This design was run with a modified .lib file in place of the original IHP SG13G2 PDK's. Gate delays, capacitances and power were changed (see the excerpt below), so these are not the results of the original IHP SG13G2. The PDK's .lef, .gds and wire RC files are unchanged.

## src/rtl/fetch_unit.sv

```systemverilog
// Instruction fetch stage: requests one word at a time from instruction
// memory, holds it for decode, and steers the external program counter.
// At most one memory request is ever outstanding; redirects squash the
// in-flight fetch, and a response still in flight is drained before the
// next request goes out.
module fetch_unit #(
    parameter logic [31:0] NOP_INSTR = 32'h0000_0013
) (
    input  logic        clk,
    input  logic        rst,
    // program counter interface
    input  logic [15:0] pc,
    output logic        pc_ctrl,
    output logic [15:0] pc_next,
    // redirect from a later stage
    input  logic        redirect,
    input  logic [15:0] redirect_pc,
    // instruction memory
    output logic        imem_req,
    output logic [15:0] imem_addr,
    input  logic        imem_gnt,
    input  logic        imem_rvalid,
    input  logic [31:0] imem_rdata,
    // decode handshake
    output logic        id_valid,
    output logic [31:0] id_instr,
    output logic [15:0] id_pc,
    input  logic        id_ready
);

    typedef enum logic [1:0] {
        REQ   = 2'd0,  // issuing a request at pc
        WAIT  = 2'd1,  // granted, waiting for the response
        HOLD  = 2'd2,  // word buffered, offering it to decode
        DRAIN = 2'd3   // squashed request, swallowing its response
    } state_e;

    state_e      state_q, state_d;
    logic [15:0] req_pc_q, req_pc_d;
    logic [31:0] buf_instr_q, buf_instr_d;
    logic [15:0] buf_pc_q, buf_pc_d;

    // State register and fetch buffers with synchronous reset.
    // NOTE: sequential state uses non-blocking assignments so every flop
    // samples the pre-edge values regardless of statement order.
    always_ff @(posedge clk) begin
        if (rst) begin
            state_q     <= REQ;
            req_pc_q    <= 16'h0000;
            buf_instr_q <= NOP_INSTR;
            buf_pc_q    <= 16'h0000;
        end else begin
            state_q     <= state_d;
            req_pc_q    <= req_pc_d;
            buf_instr_q <= buf_instr_d;
            buf_pc_q    <= buf_pc_d;
        end
    end

    // Handshake outputs; reset forces the idle values regardless of state.
    always_comb begin
        imem_addr = pc;
        imem_req  = (state_q == REQ) && !redirect && !rst;
        id_valid  = (state_q == HOLD) && !redirect && !rst;
        id_instr  = ((state_q == HOLD) && !rst) ? buf_instr_q : NOP_INSTR;
        id_pc     = rst ? 16'h0000 : buf_pc_q;
    end

    // Program counter steering: redirect wins, an accepted request advances
    // the PC by 4, anything else reloads the current PC so it holds.
    always_comb begin
        pc_ctrl = 1'b1;
        pc_next = pc;
        if (rst) begin
            pc_next = 16'h0000;
        end else if (redirect) begin
            pc_next = redirect_pc;
        end else if (imem_req && imem_gnt) begin
            pc_ctrl = 1'b0;
        end
    end

    // Next-state logic. A response arriving in REQ or HOLD cannot belong
    // to a live request and is ignored; grants only matter in REQ.
    // NOTE: every variable gets a default first so no path leaves it
    // unassigned, which would otherwise infer a latch.
    always_comb begin
        state_d     = state_q;
        req_pc_d    = req_pc_q;
        buf_instr_d = buf_instr_q;
        buf_pc_d    = buf_pc_q;
        unique case (state_q)
            REQ: begin
                if (imem_gnt && !redirect) begin
                    req_pc_d = pc;
                    state_d  = WAIT;
                end
            end
            WAIT: begin
                if (imem_rvalid && !redirect) begin
                    buf_instr_d = imem_rdata;
                    buf_pc_d    = req_pc_q;
                    state_d     = HOLD;
                end else if (imem_rvalid) begin
                    state_d = REQ;
                end else if (redirect) begin
                    state_d = DRAIN;
                end
            end
            HOLD: begin
                if (redirect || (id_valid && id_ready)) begin
                    state_d = REQ;
                end
            end
            DRAIN: begin
                if (imem_rvalid) begin
                    state_d = REQ;
                end
            end
            default: state_d = REQ;
        endcase
    end

endmodule

```

## config.mk

```make
export PLATFORM = ihp-sg13g2
export DESIGN_NAME = fetch_unit
export DESIGN_NICKNAME = d
export VERILOG_FILES = /design/src/rtl/fetch_unit.sv
export SDC_FILE = /design/constraint.sdc
export NUM_CORES = 1
export LEC_CHECK = 0
export ABC_AREA = 1
export BUFFER_PORTS_ARGS = -buffer_cell sg13g2_buf_2
export CAP_MARGIN = 20
export CORE_ASPECT_RATIO = 1.5
export CORE_MARGIN = 22
export CORE_UTILIZATION = 25
export DETAILED_ROUTE_END_ITERATION = 8
export LIB_FILES = /design/modified/sg13g2_stdcell_typ_1p20V_25C.lib
export SLEW_MARGIN = 30
export SYNTH_ARGS = -nofsm -noshare
export SYNTH_HDL_FRONTEND = slang
export SYNTH_SLANG_ARGS = --single-unit
```

## constraint.sdc

```tcl
create_clock -name clk -period 0.85 [get_ports clk]
set_input_delay 0 -clock clk [delete_from_list [all_inputs] [get_ports clk]]
set_output_delay 0 -clock clk [all_outputs]
set_load 0.005 [all_outputs]
```

## ihp-sg13g2_excerpts/config.mk

```make
# Excerpt of ihp-sg13g2/config.mk
# The design's config.mk overrides what is set with ?=.
export DONT_USE_CELLS += \
sg13g2_lgcp_1 \
sg13g2_sighold \
sg13g2_slgcp_1 \
sg13g2_dfrbp_2
export IO_PLACER_V ?= Metal2
export IO_PLACER_H ?= Metal3
export MIN_ROUTING_LAYER    ?= Metal2
export MAX_ROUTING_LAYER    ?= Metal5
```

## ihp-sg13g2_excerpts/tech.lef

```lef
# Excerpt of ihp-sg13g2/lef/sg13g2_tech.lef
LAYER Metal1
  TYPE ROUTING ;
  DIRECTION HORIZONTAL ;
  PITCH 0.42 ;
  WIDTH 0.16 ;
END Metal1
LAYER Metal2
  TYPE ROUTING ;
  DIRECTION VERTICAL ;
  PITCH 0.48 ;
  WIDTH 0.20 ;
END Metal2
LAYER Metal3
  TYPE ROUTING ;
  DIRECTION HORIZONTAL ;
  PITCH 0.42 ;
  WIDTH 0.20 ;
END Metal3
LAYER Metal4
  TYPE ROUTING ;
  DIRECTION VERTICAL ;
  PITCH 0.48 ;
  WIDTH 0.20 ;
END Metal4
LAYER Metal5
  TYPE ROUTING ;
  DIRECTION HORIZONTAL ;
  PITCH 0.42 ;
  WIDTH 0.20 ;
END Metal5
# Excerpt of ihp-sg13g2/lef/sg13g2_stdcell.lef
SITE CoreSite
  CLASS CORE ;
  SIZE 0.48 BY 3.78 ;
END CoreSite
```

## ihp-sg13g2_excerpts/setRC.tcl

```tcl
# Excerpt of ihp-sg13g2/setRC.tcl
# kohm/um and pF/um, for estimates until the routed wires are extracted.
set_layer_rc -layer Metal2 -resistance 2.53519E-03 -capacitance 1.69121E-04
set_layer_rc -layer Metal3 -resistance 1.54329E-03 -capacitance 1.82832E-04
set_layer_rc -layer Metal4 -resistance 6.31424E-04 -capacitance 1.66454E-04
set_layer_rc -layer Metal5 -resistance 6.84051E-04 -capacitance 8.57431E-05
set_wire_rc -signal -resistance 2.07259E-03 -capacitance 1.73072E-04
set_wire_rc -clock -resistance 2.48603E-03 -capacitance 1.44812E-04
```

## ihp-sg13g2_excerpts/modified/cells.lib

```liberty
/* Modified .lib (not the original IHP SG13G2 values) */
/* An excerpt, not the whole library; the values are the modified ones that the flow read. It holds,
   for a selection of cell families, the type with the most total area after synthesis of run 1.
   Some cells of the worst setup path after layout of run 1 are included. Some of that path's arcs
   have their delay table, with only the index points near the path's slews and loads. Further
   tables are examples, with their first few index points only. Other cells, attributes and tables
   are omitted. */
/* /design/modified/sg13g2_stdcell_typ_1p20V_25C.lib (modified) */
library (sg13g2_stdcell_typ_1p20V_25C) {
  delay_model : table_lookup;
  capacitive_load_unit (1,pf);
  leakage_power_unit : "1pW";
  time_unit : "1ns";
  voltage_unit : "1V";
  nom_voltage : 1.2;
  power_lut_template (POWER_7x7ds1) {
    variable_1 : input_transition_time;
    variable_2 : total_output_net_capacitance;
  }
  lu_table_template (TIMING_DELAY_7x7ds1) {
    variable_1 : input_net_transition;
    variable_2 : total_output_net_capacitance;
  }
  power_lut_template (passive_POWER_7x1ds1) {
    variable_1 : input_transition_time;
  }
  cell (sg13g2_a21oi_1) {
    area : 9.072;
    cell_leakage_power : 125.925;
    pin (Y) {
      direction : "output";
      function : "!((A1*A2)+B1)";
      timing () {
        related_pin : "A1";
        timing_sense : negative_unate;
        timing_type : combinational;
        cell_rise (TIMING_DELAY_7x7ds1) {
          index_1 ("0.0186, 0.0966");
          index_2 ("0.001, 0.0234");
          values ( \
            "0.0487866, 0.185851", \
            "0.0755537, 0.219608" \
          );
        }
      }
      internal_power () {
        related_pin : "B1";
        rise_power (POWER_7x7ds1) {
          index_1 ("0.0186, 0.0966, 0.174");
          index_2 ("0.001, 0.0234, 0.039");
          values ( \
            "0.00284417, 0.00341164, 0.00335929", \
            "0.00276878, 0.00309601, 0.00315693", \
            "0.00296408, 0.00299893, 0.00307439" \
          );
        }
      }
    }
    pin (A1) {
      direction : "input";
      capacitance : 0.00220016;
    }
    pin (A2) {
      direction : "input";
      capacitance : 0.00222613;
    }
    pin (B1) {
      direction : "input";
      capacitance : 0.00210115;
    }
  }
  cell (sg13g2_buf_1) {
    area : 7.2576;
    cell_leakage_power : 169.888;
    pin (X) {
      direction : "output";
      function : "A";
    }
    pin (A) {
      direction : "input";
      capacitance : 0.00160701;
    }
  }
  cell (sg13g2_buf_16) {
    area : 45.36;
    pin (X) {
      direction : "output";
      function : "A";
      timing () {
        related_pin : "A";
        timing_sense : positive_unate;
        timing_type : combinational;
        cell_fall (TIMING_DELAY_7x7ds1) {
          index_1 ("0.0186, 0.0966, 0.174");
          index_2 ("0.001, 0.3744, 0.624");
          values ( \
            "0.0814285, 0.167132, 0.213252", \
            "0.129203, 0.216576, 0.262582", \
            "0.160922, 0.25093, 0.297091" \
          );
        }
      }
    }
    pin (A) {
      direction : "input";
      capacitance : 0.0121054;
    }
  }
  cell (sg13g2_buf_8) {
    area : 23.5872;
    pin (X) {
      direction : "output";
      function : "A";
      timing () {
        related_pin : "A";
        timing_sense : positive_unate;
        timing_type : combinational;
        cell_fall (TIMING_DELAY_7x7ds1) {
          index_1 ("0.0186, 0.0966, 0.174");
          index_2 ("0.001, 0.1872, 0.312");
          values ( \
            "0.0813226, 0.165873, 0.21195", \
            "0.129255, 0.215367, 0.26152", \
            "0.161169, 0.250072, 0.296245" \
          );
        }
      }
    }
    pin (A) {
      direction : "input";
      capacitance : 0.0060817;
    }
  }
  cell (sg13g2_dfrbpq_1) {
    area : 48.9888;
    cell_leakage_power : 541.147;
    pin (Q) {
      direction : "output";
      function : "IQ";
    }
    pin (CLK) {
      direction : "input";
      capacitance : 0.00207726;
      internal_power () {
        rise_power (passive_POWER_7x1ds1) {
          index_1 ("0.0186, 0.0966, 0.174");
          values ( \
            "0.00806416, 0.00778216, 0.00780144" \
          );
        }
      }
    }
    pin (D) {
      direction : "input";
      capacitance : 0.00106471;
    }
    pin (RESET_B) {
      direction : "input";
      capacitance : 0.00381499;
    }
    ff (IQ,IQN) {
      clear : "RESET_B'";
      clocked_on : "CLK";
      next_state : "D";
    }
  }
  cell (sg13g2_dfrbpq_2) {
    area : 50.8032;
    pin (Q) {
      direction : "output";
      function : "IQ";
      timing () {
        related_pin : "CLK";
        timing_sense : non_unate;
        timing_type : rising_edge;
        cell_fall (TIMING_DELAY_7x7ds1) {
          index_1 ("0.0186, 0.0966");
          index_2 ("0.001, 0.0468");
          values ( \
            "0.166796, 0.229169", \
            "0.204373, 0.266674" \
          );
        }
      }
    }
    pin (CLK) {
      direction : "input";
      capacitance : 0.00208429;
    }
    pin (D) {
      direction : "input";
      capacitance : 0.00106746;
    }
    pin (RESET_B) {
      direction : "input";
      capacitance : 0.00384804;
    }
    ff (IQ,IQN) {
      clear : "RESET_B'";
      clocked_on : "CLK";
      next_state : "D";
    }
  }
  cell (sg13g2_inv_1) {
    area : 5.4432;
    cell_leakage_power : 110.886;
    pin (Y) {
      direction : "output";
      function : "!(A)";
    }
    pin (A) {
      direction : "input";
      capacitance : 0.00235131;
    }
  }
  cell (sg13g2_inv_2) {
    area : 7.2576;
    pin (Y) {
      direction : "output";
      function : "!(A)";
      timing () {
        related_pin : "A";
        timing_sense : negative_unate;
        timing_type : combinational;
        cell_fall (TIMING_DELAY_7x7ds1) {
          index_1 ("0.0966, 0.174, 0.3294");
          index_2 ("0.001, 0.0468, 0.078");
          values ( \
            "0.0489319, 0.167666, 0.221707", \
            "0.0614359, 0.216202, 0.279725", \
            "0.0771239, 0.288683, 0.370389" \
          );
        }
      }
    }
    pin (A) {
      direction : "input";
      capacitance : 0.0046534;
    }
  }
  cell (sg13g2_nand2_1) {
    area : 7.2576;
    cell_leakage_power : 105.619;
    pin (Y) {
      direction : "output";
      function : "!(A*B)";
      timing () {
        related_pin : "A";
        timing_sense : negative_unate;
        timing_type : combinational;
        cell_rise (TIMING_DELAY_7x7ds1) {
          index_1 ("0.0186, 0.0966");
          index_2 ("0.001, 0.0234");
          values ( \
            "0.0304421, 0.116393", \
            "0.0585655, 0.173547" \
          );
        }
      }
    }
    pin (A) {
      direction : "input";
      capacitance : 0.0023376;
    }
    pin (B) {
      direction : "input";
      capacitance : 0.00241228;
    }
  }
  cell (sg13g2_nor2b_1) {
    area : 9.072;
    cell_leakage_power : 119.837;
    pin (Y) {
      direction : "output";
      function : "!(A+!B_N)";
      timing () {
        related_pin : "A";
        timing_sense : negative_unate;
        timing_type : combinational;
        cell_rise (TIMING_DELAY_7x7ds1) {
          index_1 ("0.0186, 0.0966");
          index_2 ("0.001, 0.0234");
          values ( \
            "0.0346156, 0.164726", \
            "0.057089, 0.199293" \
          );
        }
      }
    }
    pin (A) {
      direction : "input";
      capacitance : 0.00263113;
    }
    pin (B_N) {
      direction : "input";
      capacitance : 0.00203934;
    }
  }
  cell (sg13g2_o21ai_1) {
    area : 9.072;
    cell_leakage_power : 205.157;
    pin (Y) {
      direction : "output";
      function : "!((A1+A2)*B1)";
      timing () {
        related_pin : "A1";
        timing_sense : negative_unate;
        timing_type : combinational;
        cell_rise (TIMING_DELAY_7x7ds1) {
          index_1 ("0.0186, 0.0966, 0.174");
          index_2 ("0.001, 0.0234");
          values ( \
            "0.0681783, 0.2281", \
            "0.0972553, 0.261153", \
            "0.116162, 0.28944" \
          );
        }
      }
      internal_power () {
        related_pin : "B1";
        rise_power (POWER_7x7ds1) {
          index_1 ("0.0186, 0.0966");
          index_2 ("0.001, 0.0234, 0.039");
          values ( \
            "0.00136365, 0.00177718, 0.00177104", \
            "0.00124016, 0.00158713, 0.0016185" \
          );
        }
      }
    }
    pin (A1) {
      direction : "input";
      capacitance : 0.00357384;
    }
    pin (A2) {
      direction : "input";
      capacitance : 0.00354104;
    }
    pin (B1) {
      direction : "input";
      capacitance : 0.00340221;
    }
  }
  cell (sg13g2_tiehi) {
    area : 7.2576;
    cell_leakage_power : 72.5826;
    pin (L_HI) {
      direction : "output";
      function : "1";
    }
  }
}
```

(results with the modified .lib)
The excerpt's cells in the synthesized netlist of run 1:

Instances and area
* dfrbpq_1: count 66, area 3233.3 sq um
* a21oi_1: count 84, area 762.0 sq um
* o21ai_1: count 80, area 725.8 sq um
* inv_1: count 85, area 462.7 sq um
* nor2b_1: count 45, area 408.2 sq um
* buf_1: count 25, area 181.4 sq um
* buf_8: count 5, area 117.9 sq um
* nand2_1: count 9, area 65.3 sq um
* inv_2: count 1, area 7.3 sq um
* tiehi: count 1, area 7.3 sq um
* other types (8): count 35, area 366.5 sq um
* total: count 436, area 6337.7 sq um

Cell delays on the worst setup path of the routed design of run 1:

With extracted wires. A load is pins plus wire; the timer also models wire resistance, so a delay can differ from the table's value at that load.

* kind: register to output
* launch clock arrival: 0.3392 ns

Arcs
* dfrbpq_2: arc CLK->Q, edge in and out rise->fall, wire delay to the input 0.0000 ns, input slew 0.0357 ns, load capacitance 0.0096 pF, cell delay 0.1867 ns, arrival at the output 0.5259 ns
* buf_2: arc A->X, edge in and out fall->fall, wire delay to the input 0.0001 ns, input slew 0.0286 ns, load capacitance 0.0059 pF, cell delay 0.0932 ns, arrival at the output 0.6192 ns
* nor3_2: arc A->Y, edge in and out fall->rise, wire delay to the input 0.0000 ns, input slew 0.0293 ns, load capacitance 0.0110 pF, cell delay 0.1158 ns, arrival at the output 0.7350 ns
* inv_2: arc A->Y, edge in and out rise->fall, wire delay to the input 0.0002 ns, input slew 0.1009 ns, load capacitance 0.0135 pF, cell delay 0.0825 ns, arrival at the output 0.8177 ns
* buf_16: arc A->X, edge in and out fall->fall, wire delay to the input 0.0002 ns, input slew 0.0566 ns, load capacitance 0.0793 pF, cell delay 0.1210 ns, arrival at the output 0.9389 ns
* buf_8: arc A->X, edge in and out fall->fall, wire delay to the input 0.0035 ns, input slew 0.0402 ns, load capacitance 0.0152 pF, cell delay 0.1011 ns, arrival at the output 1.0435 ns
* nor2b_1: arc A->Y, edge in and out fall->rise, wire delay to the input 0.0001 ns, input slew 0.0283 ns, load capacitance 0.0057 pF, cell delay 0.0649 ns, arrival at the output 1.1085 ns
* buf_2: arc A->X, edge in and out rise->rise, wire delay to the input 0.0001 ns, input slew 0.0633 ns, load capacitance 0.0116 pF, cell delay 0.1211 ns, arrival at the output 1.2296 ns

* arrival: 1.2299 ns
* data required time: 0.8500 ns
* path slack: -0.3799 ns

(results with the modified .lib)
==> impl_metrics.toml, run 1 <==
[synth]
synthTopCellsByCount = "85 x inv_1, 84 x a21oi_1, 80 x o21ai_1, 66 x dfrbpq_1, 45 x nor2b_1"
syn_inst = 436
yosysSeqAreaShare_pct = 51.0
ys.warnings.count = 1
yosysMostFrequentCell = "inv_1"
syn_area_um2 = 6340
synth_area_leaders = "dfrbpq_1 51%, a21oi_1 12%, o21ai_1 11%"
ys_types = 18
yosys.area.top_type = "dfrbpq_1"
ys_ff_latch = 66
synth_ff_type = "dfrbpq_1"
netlist.area_leader.share_pct = 51.0
avgSynthCellArea_um2 = 14.5

[power_and_ir_drop]
power_switching_mw = 2.04
combPwrFrac_pct = 24.4
p_seq_share_pct = 35.6
peakVddDrop_uv = 9180
p_int_mw = 8.37
switching_share_pct = 19.6
powerDensity_nw_per_um2 = 949
clock_power_share_pct = 40.0
leakage_nw = 1230
power.total_mw = 10.4

[hold_path]
hold_path.class = "primary input to flop"
hold_start = "rst"

[worst_setup_path]
cp.required_ns = 0.85
crit_arrival_ns = 1.23
reg2reg_from = "state_q[0]"
critPathSlowestCell = "dfrbpq_2"
cp-start-kind = "flop"
cp_num_buf_inv = 5
end_kind = "output port"
critical_path.cell_chain = "buf_2 > nor3_2 > inv_2 > buf_16 > buf_8 > nor2b_1 > buf_2"
worstSetupStartpoint = "state_q[0]"
critical_path.top_delay_family = "buffers and inverters"
critPathKind = "flop to output port"
cp_max_fo = 7
worst_path_most_repeated_cell = "buf_2"
cpPeakStageDelay_ns = 0.19

[clock_network]
cts-root-buf = "buf_8"
clock_path_buffers = 2
cts_inserted_buffers = 17
cts_sinks = 66
cts_tree = "done"
cts.clk_slew.worst_paths_ns = 0.04
clk_latency_ns = 0.34
htreeDepth = 4

[grt]
grt_pass1_wl_mm = 26.2
antenna_found_initial = 0
grt_usage_pct = 5.76
first_global_vias = 3800
grt_start_max_net_pins = 17
overflow = 0

[floorplanning]
dieHeight_um = 239
tapCellCount = 0
die_area_um2 = 41600
num_rows = 51
coreArea_um2 = 25000
die_w_um = 174
num_io_pins = 153
start_util_pct = 25.4

[cells_and_area]
nets = 823
syn_to_final_growth_pct = 73.1
drive_gt1_share_pct = 33.3
layout.cells.non_filler = 766
diodes = 0
design_area_um2 = 11000

[routing]
drt_first_pass_iters = 4
antenna_left = 0
vias_per_cell = 4.80
routed_wl_mm = 17.6
drtIter0Drc = 274
vias = 3675
drc_errors = 0
wire_per_inst_um = 23.0

[sta]
maxSlewHeadroom_pct = 91.6
layout_setup_ws_ns = -0.380
hold_viol = 0
tightest_slew_ns = 0.211
worst_clock_skew_ns = 0.00552
drv_fanout = 1
fmax_ghz = 0.813
slew_violations = 0
hold_ws_ns = 0.0234
min_period_over_period_pct = 145
rsz0062_at_grt = "true"
finalSetupViolCount = 101
period_minus_slack_ns = 1.23

[run]
drv_cap = 0

[placement]
place.gp.congestion = 0.549
dp_hpwl_mm = 13.1
dpl-instance-area_um2 = 8320
dp_cells = 686
port_buffers = 152

[status]
outcome = "complete, but fails checks"
violations = "fanout limit, setup timing"
==> path summary, 6_finish.rpt <==
kind | endpoint | slack [ns] | cells after the start
max | id_instr[31] | -0.38 | 7
min | buf_instr_q[4] | 0.02 | 4
max reg2reg | buf_instr_q[30] | -0.36 | 9
min reg2reg | buf_pc_q[15] | 0.29 | 2
==> metrics by stage <==
step | worst slack (ns) | setup TNS (ns) | utilization (%)
after floorplan | -0.0322 | -1.38 | -
after global placement | -0.230 | -10.73 | 33.3
after detailed placement | -0.273 | -13.79 | 33.3
after CTS | -0.364 | -31.06 | 43.4
after global routing | -0.478 | -41.44 | 43.9
final | -0.380 | -32.79 | 43.9
==> logic make-up after synthesis <==
family | share of synthesized area (%)
buffers and inverters | 15.7
other | 0.115
flip-flops | 51.0
AO/OA/AOI/OAI | 23.5
AND/OR/NAND/NOR | 9.73
==> placed cells by master, fill, tap and decap left out, drive strengths merged <==
cell,n
buf,248
nor2b,45
dfrbpq,66
tiehi,66
o21ai,80
dlygate4sd2,1
nor3,5
nand2,11
nor2,10
inv,102
dlygate4sd3,48
a21oi,84
==> area by class of cell <==
| class | instances | area (um2) |
|---|---|---|
| inverters | 88 | 503 |
| clock buffers | 18 | 757 |
| fillers | 1570 | 14000 |
| repair buffers | 279 | 3690 |
| multi-input cells | 235 | 2230 |
| tie cells | 66 | 479 |
| flip-flops and latches | 66 | 3240 |
| clock inverters | 14 | 76.2 |
==> tightest hold or removal path: cells and delay by family <==
| family | cells | cell delay (ns) |
|---|---|---|
| buffers and inverters | 2 | 0.22 |
| AOI/OAI and AO/OA | 2 | 0.10 |
==> repair_timing <==
| item | in CTS | in global routing |
|---|---|---|
| endpoints found under the setup margin | 114 | 119 |
| resized for setup | 89 | 40 |
| gates cloned | 0 | 0 |
| pin swaps | 9 | 3 |
| setup buffers | 10 | 5 |
| hold buffers | 49 | 0 |
| hold endpoints to repair | 50 | 0 |
==> power groups by stage <==
stage          sequential (mW)  clock (mW)  combinational [mW]
2_1_floorplan             3.70           0               0.923
3_3_place_gp              3.72           0                1.45
3_5_place_dp              3.74           0                1.47
4_1_cts                   3.71        4.26                2.34
5_1_grt                   3.75        4.38                2.76
6_report                  3.71        4.16                2.54
==> layer usage <==
| metal | routed length [um] | part of all wire, % | track usage, % | vias to the layer above |
|---|---|---|---|---|
| Metal3 | 6460 | 37 | 7.48 | 42 |
| Metal1 | - | - | - | 2012 |
| Metal2 | 11000 | 62 | 16.7 | 1621 |
| Metal4 | 161 | 0.91 | 0 | 0 |
| Metal5 | 0 | 0 | 0 | - |
==> state kept, by name (all words and copies together) (netlist names) <==
name and count:
req_pc_q 16, buf_pc_q 16, buf_instr_q 32, state_q 2
(Power assumes the default switching activity.)
==> inputs of run 2 (changes only) <==
Settings changed: REMOVE_ABC_BUFFERS set to 1, SKIP_CTS_REPAIR_TIMING set to 1.
Clock period 0.85 ns to 1.04 ns, I/O delays scaled along.
(results with the modified .lib)
==> impl_metrics.toml, run 2 (same netlist as run 1, synthesis figures left out) <==
[status]
outcome = "complete, but fails checks"
violations = "hold timing, fanout limit, setup timing"

[grt]
first_global_vias = 3419
grt_start_max_net_pins = 17
antenna_found_initial = 0
overflow = 0
grt_pass1_wl_mm = 23.7
grt_usage_pct = 5.24

[floorplanning]
dieHeight_um = 239
tapCellCount = 0
start_util_pct = 25.4
die_area_um2 = 41600
num_rows = 51
die_w_um = 174
coreArea_um2 = 25000
num_io_pins = 153

[routing]
drt_first_pass_iters = 4
vias_per_cell = 4.76
vias = 3672
antenna_left = 0
drtIter0Drc = 158
wire_per_inst_um = 23.8
drc_errors = 0
routed_wl_mm = 18.4

[run]
drv_cap = 0

[sta]
worst_clock_skew_ns = 0.00657
layout_setup_ws_ns = -0.143
tns_ns = -6.23
slew_violations = 0
hold_ws_ns = -0.0150
drv_fanout = 1
hold_viol = 1
rsz0062_at_grt = "true"
min_period_over_period_pct = 114
finalSetupViolCount = 91
tightest_slew_ns = 0.214
period_minus_slack_ns = 1.18
fmax_ghz = 0.846
maxSlewHeadroom_pct = 91.5

[cells_and_area]
final_common_cell = "buf_2"
design_area_um2 = 11100
final_cell_mix = "163 x buf_2, 97 x inv_1, 80 x o21ai_1"
diodes = 0
layout.cells.non_filler = 772
largest_reg_flops = 32
top_regs = "buf_instr_q (32), buf_pc_q (16), req_pc_q (16)"
nFillCells = 1525
syn_to_final_growth_pct = 75.2
nets = 830
drive_gt1_share_pct = 32.9
largest_register = "buf_instr_q"
regArea_um2 = 3240
final_util_pct = 44.4
multiInputGateArea_um2 = 2220

[placement]
dp_cells = 682
port_buffers = 152
place.gp.congestion = 0.577
dp_hpwl_mm = 13.3
dpl-instance-area_um2 = 8280

[worst_setup_path]
cp.required_ns = 1.04
crit_arrival_ns = 1.18
critPathKind = "flop to output port"
cp_max_fo = 7
cp-start-kind = "flop"
end_kind = "output port"

[clock_network]
cts_sinks = 66
htreeDepth = 4
cts-root-buf = "buf_8"
cts_inserted_buffers = 17
cts.clk_slew.worst_paths_ns = 0.03
clock_path_buffers = 2
clk_latency_ns = 0.34
cts_tree = "done"

[hold_path]
hold_path.class = "primary input to flop"

[power_and_ir_drop]
leakage_nw = 1230
powerDensity_nw_per_um2 = 772
peakVddDrop_uv = 19800
## run 2: cell count changes in the layout (fill, tap and decap cells not counted), moves of 3 or more
cell     delta
a21oi_1     -5
nor2b_1     +6
buf_1       +3
nor2_2      -3
buf_16      +3
nor2b_2     -6
buf_2       +4
a21oi_2     +5
nor2_1      +3
buf_4       -4
## run 2: path summary, 6_finish.rpt
path                                   endpoint  slack (ns)  cells past startpoint         start
worst max-delay path                id_instr[8]       -0.14                      7    state_q[1]
worst min-delay path                 state_q[1]       -0.02                      4   imem_rvalid
worst max register to register  buf_instr_q[26]       -0.10                      8    state_q[0]
worst min register to register     buf_pc_q[13]        0.29                      2  buf_pc_q[13]
## run 2: cell type report
cell class	instances	area share (%)
timing repair buffer	286	34.6
sequential	66	29.2
inverter	88	4.53
tie	66	4.32
clock inverter	14	0.686
clock buffer	17	6.75
multi-input combinational	235	20.0
## run 2: metrics by stage
step / power (mW) / setup slack (ns)
6_report: 8.57 / -0.143
5_1_grt: 8.96 / -0.236
3_3_place_gp: 4.22 / 0.0284
4_1_cts: 7.70 / -0.323
2_1_floorplan: 3.61 / -0.121
3_5_place_dp: 4.25 / -0.122
## run 2: power by group
group	internal [mW]	total [mW]	switching [mW]
registers	2.91	3.03	0.125
clock network	2.61	3.39	0.784
logic	1.38	2.14	0.764
## run 2: layer usage
layer,GRT usage (%),wire length [um]
Metal2,12.6,10300
Metal5,0,0
Metal4,0,130
Metal3,8.76,7930
## run 2: critical path, stage by stage, from the launching register on
cell and delay [ns]:
dfrbpq_2 0.19, inv_4 0.05, nor3_2 0.10, inv_2 0.08
buf_16 0.12, buf_8 0.11, nor2b_1 0.06, buf_2 0.13
==> inputs of run 3 (changes only) <==
Settings changed: CORE_ASPECT_RATIO 1.5 to unset.
(results with the modified .lib)
==> impl_metrics.toml, run 3 (same netlist as run 1, synthesis figures left out) <==
[grt]
overflow = 0
first_global_vias = 3507
grt_start_max_net_pins = 17
grt_pass1_wl_mm = 23.6
grt_usage_pct = 5.17
antenna_found_initial = 0

[cells_and_area]
nFillCells = 1491
final_common_cell = "buf_2"
drive_gt1_share_pct = 30.1
syn_to_final_growth_pct = 71.9
nets = 836
largest_register = "buf_instr_q"
final_cell_mix = "171 x buf_2, 97 x inv_1, 83 x a21oi_1"
largest_reg_flops = 32
diodes = 0
top_regs = "buf_instr_q (32), buf_pc_q (16), req_pc_q (16)"

[power_and_ir_drop]
p_seq_share_pct = 36.6
peakVddDrop_uv = 11400
p_int_mw = 6.70
switching_share_pct = 19.2
combPwrFrac_pct = 22.6
powerDensity_nw_per_um2 = 762
power_switching_mw = 1.60
clock_power_share_pct = 40.9
leakage_nw = 1220
power.total_mw = 8.30

[sta]
hold_viol = 0
min_period_over_period_pct = 114
finalSetupViolCount = 31
period_minus_slack_ns = 1.18
fmax_ghz = 0.846
maxSlewHeadroom_pct = 91.2
drv_fanout = 1
tns_ns = -3.28
rsz0062_at_grt = "true"
worst_clock_skew_ns = 0.00779
layout_setup_ws_ns = -0.141
slew_violations = 0
tightest_slew_ns = 0.220

[routing]
drtIter0Drc = 93
vias_per_cell = 4.63
drc_errors = 0
wire_per_inst_um = 22.3
routed_wl_mm = 17.4
antenna_left = 0
vias = 3600
drt_first_pass_iters = 4

[floorplanning]
dieHeight_um = 203
num_io_pins = 153
start_util_pct = 25.7
num_rows = 41
die_area_um2 = 41300
tapCellCount = 0
coreArea_um2 = 24600
die_w_um = 203

[worst_setup_path]
end_kind = "output port"
critPathKind = "flop to output port"
crit_arrival_ns = 1.18
cp-start-kind = "flop"
rrSetupSlack_ns = 0
cp.required_ns = 1.04
cp_max_fo = 8

[clock_network]
clk_latency_ns = 0.34
cts_tree = "done"
htreeDepth = 4
cts.clk_slew.worst_paths_ns = 0.03
cts-root-buf = "buf_8"
clock_path_buffers = 2
cts_inserted_buffers = 17
cts_sinks = 66

[hold_path]
hold_path.class = "primary input to flop"

[placement]
dp_hpwl_mm = 13.0
port_buffers = 152
place.gp.congestion = 0.588

[status]
violations = "fanout limit, setup timing"
outcome = "complete, but fails checks"

[run]
drv_cap = 0
## run 3: changes by cell type in the layout (fill, tap and decap cells not counted), sizes merged
| cell | previous run | this run |
|---|---|---|
| buf | 254 | 260 |
## run 3: power by group through the flow
stage	combinational [mW]	sequential [mW]	clock, mW
6_report	1.88	3.03	3.39
5_1_grt	2.05	3.06	3.60
4_1_cts	1.21	3.03	3.46
3_5_place_dp	1.20	3.06	0
3_3_place_gp	1.19	3.05	0
2_1_floorplan	0.594	3.02	0
## run 3: worst paths after layout
check | start | to | cells past startpoint
worst max register to register | state_q[1] | buf_instr_q[6] | 8
worst min register to register | buf_pc_q[2] | buf_pc_q[2] | 2
worst max-delay path | state_q[1] | id_instr[21] | 7
worst min-delay path | id_ready | state_q[0] | 5
## run 3: area by class of cell
class | instances | area [um2] | share of cell area [%]
inverters | 88 | 503 | 4.61
clock inverters | 14 | 76.2 | 0.700
tie cells | 66 | 479 | 4.40
repair buffers | 292 | 3710 | 34.1
flip-flops and latches | 66 | 3240 | 29.7
multi-input cells | 235 | 2140 | 19.6
clock buffers | 17 | 749 | 6.88
## run 3: worst max-delay path: stages, from the launching register on
cell and delay (ns):
dfrbpq_2 0.20, inv_4 0.05, nor3_2 0.09, inv_2 0.07, buf_8 0.12, buf_2 0.12, nor2b_1 0.06, buf_2 0.12
## run 3: per-layer routing
metal   track usage [%]  wire length, um
Metal5                0                0
Metal4                0              149
Metal3             9.20             7830
Metal2             11.7             9380
## run 3: through the flow
step | instance area (um2) | instances | setup WS [ns] | util (%) | hold WS [ns]
after floorplan | 6320 | 455 | -0.121 | - | 0
after global placement | 8330 | 689 | -0.0339 | 33.8 | 0.186
after detailed placement | 8330 | 689 | -0.0454 | 33.8 | 0.186
after CTS | 9160 | 720 | -0.390 | 37.2 | -0.150
after global routing | 10900 | 778 | -0.277 | 44.2 | 0.0746
final | 10900 | 778 | -0.141 | 44.2 | 0.0907
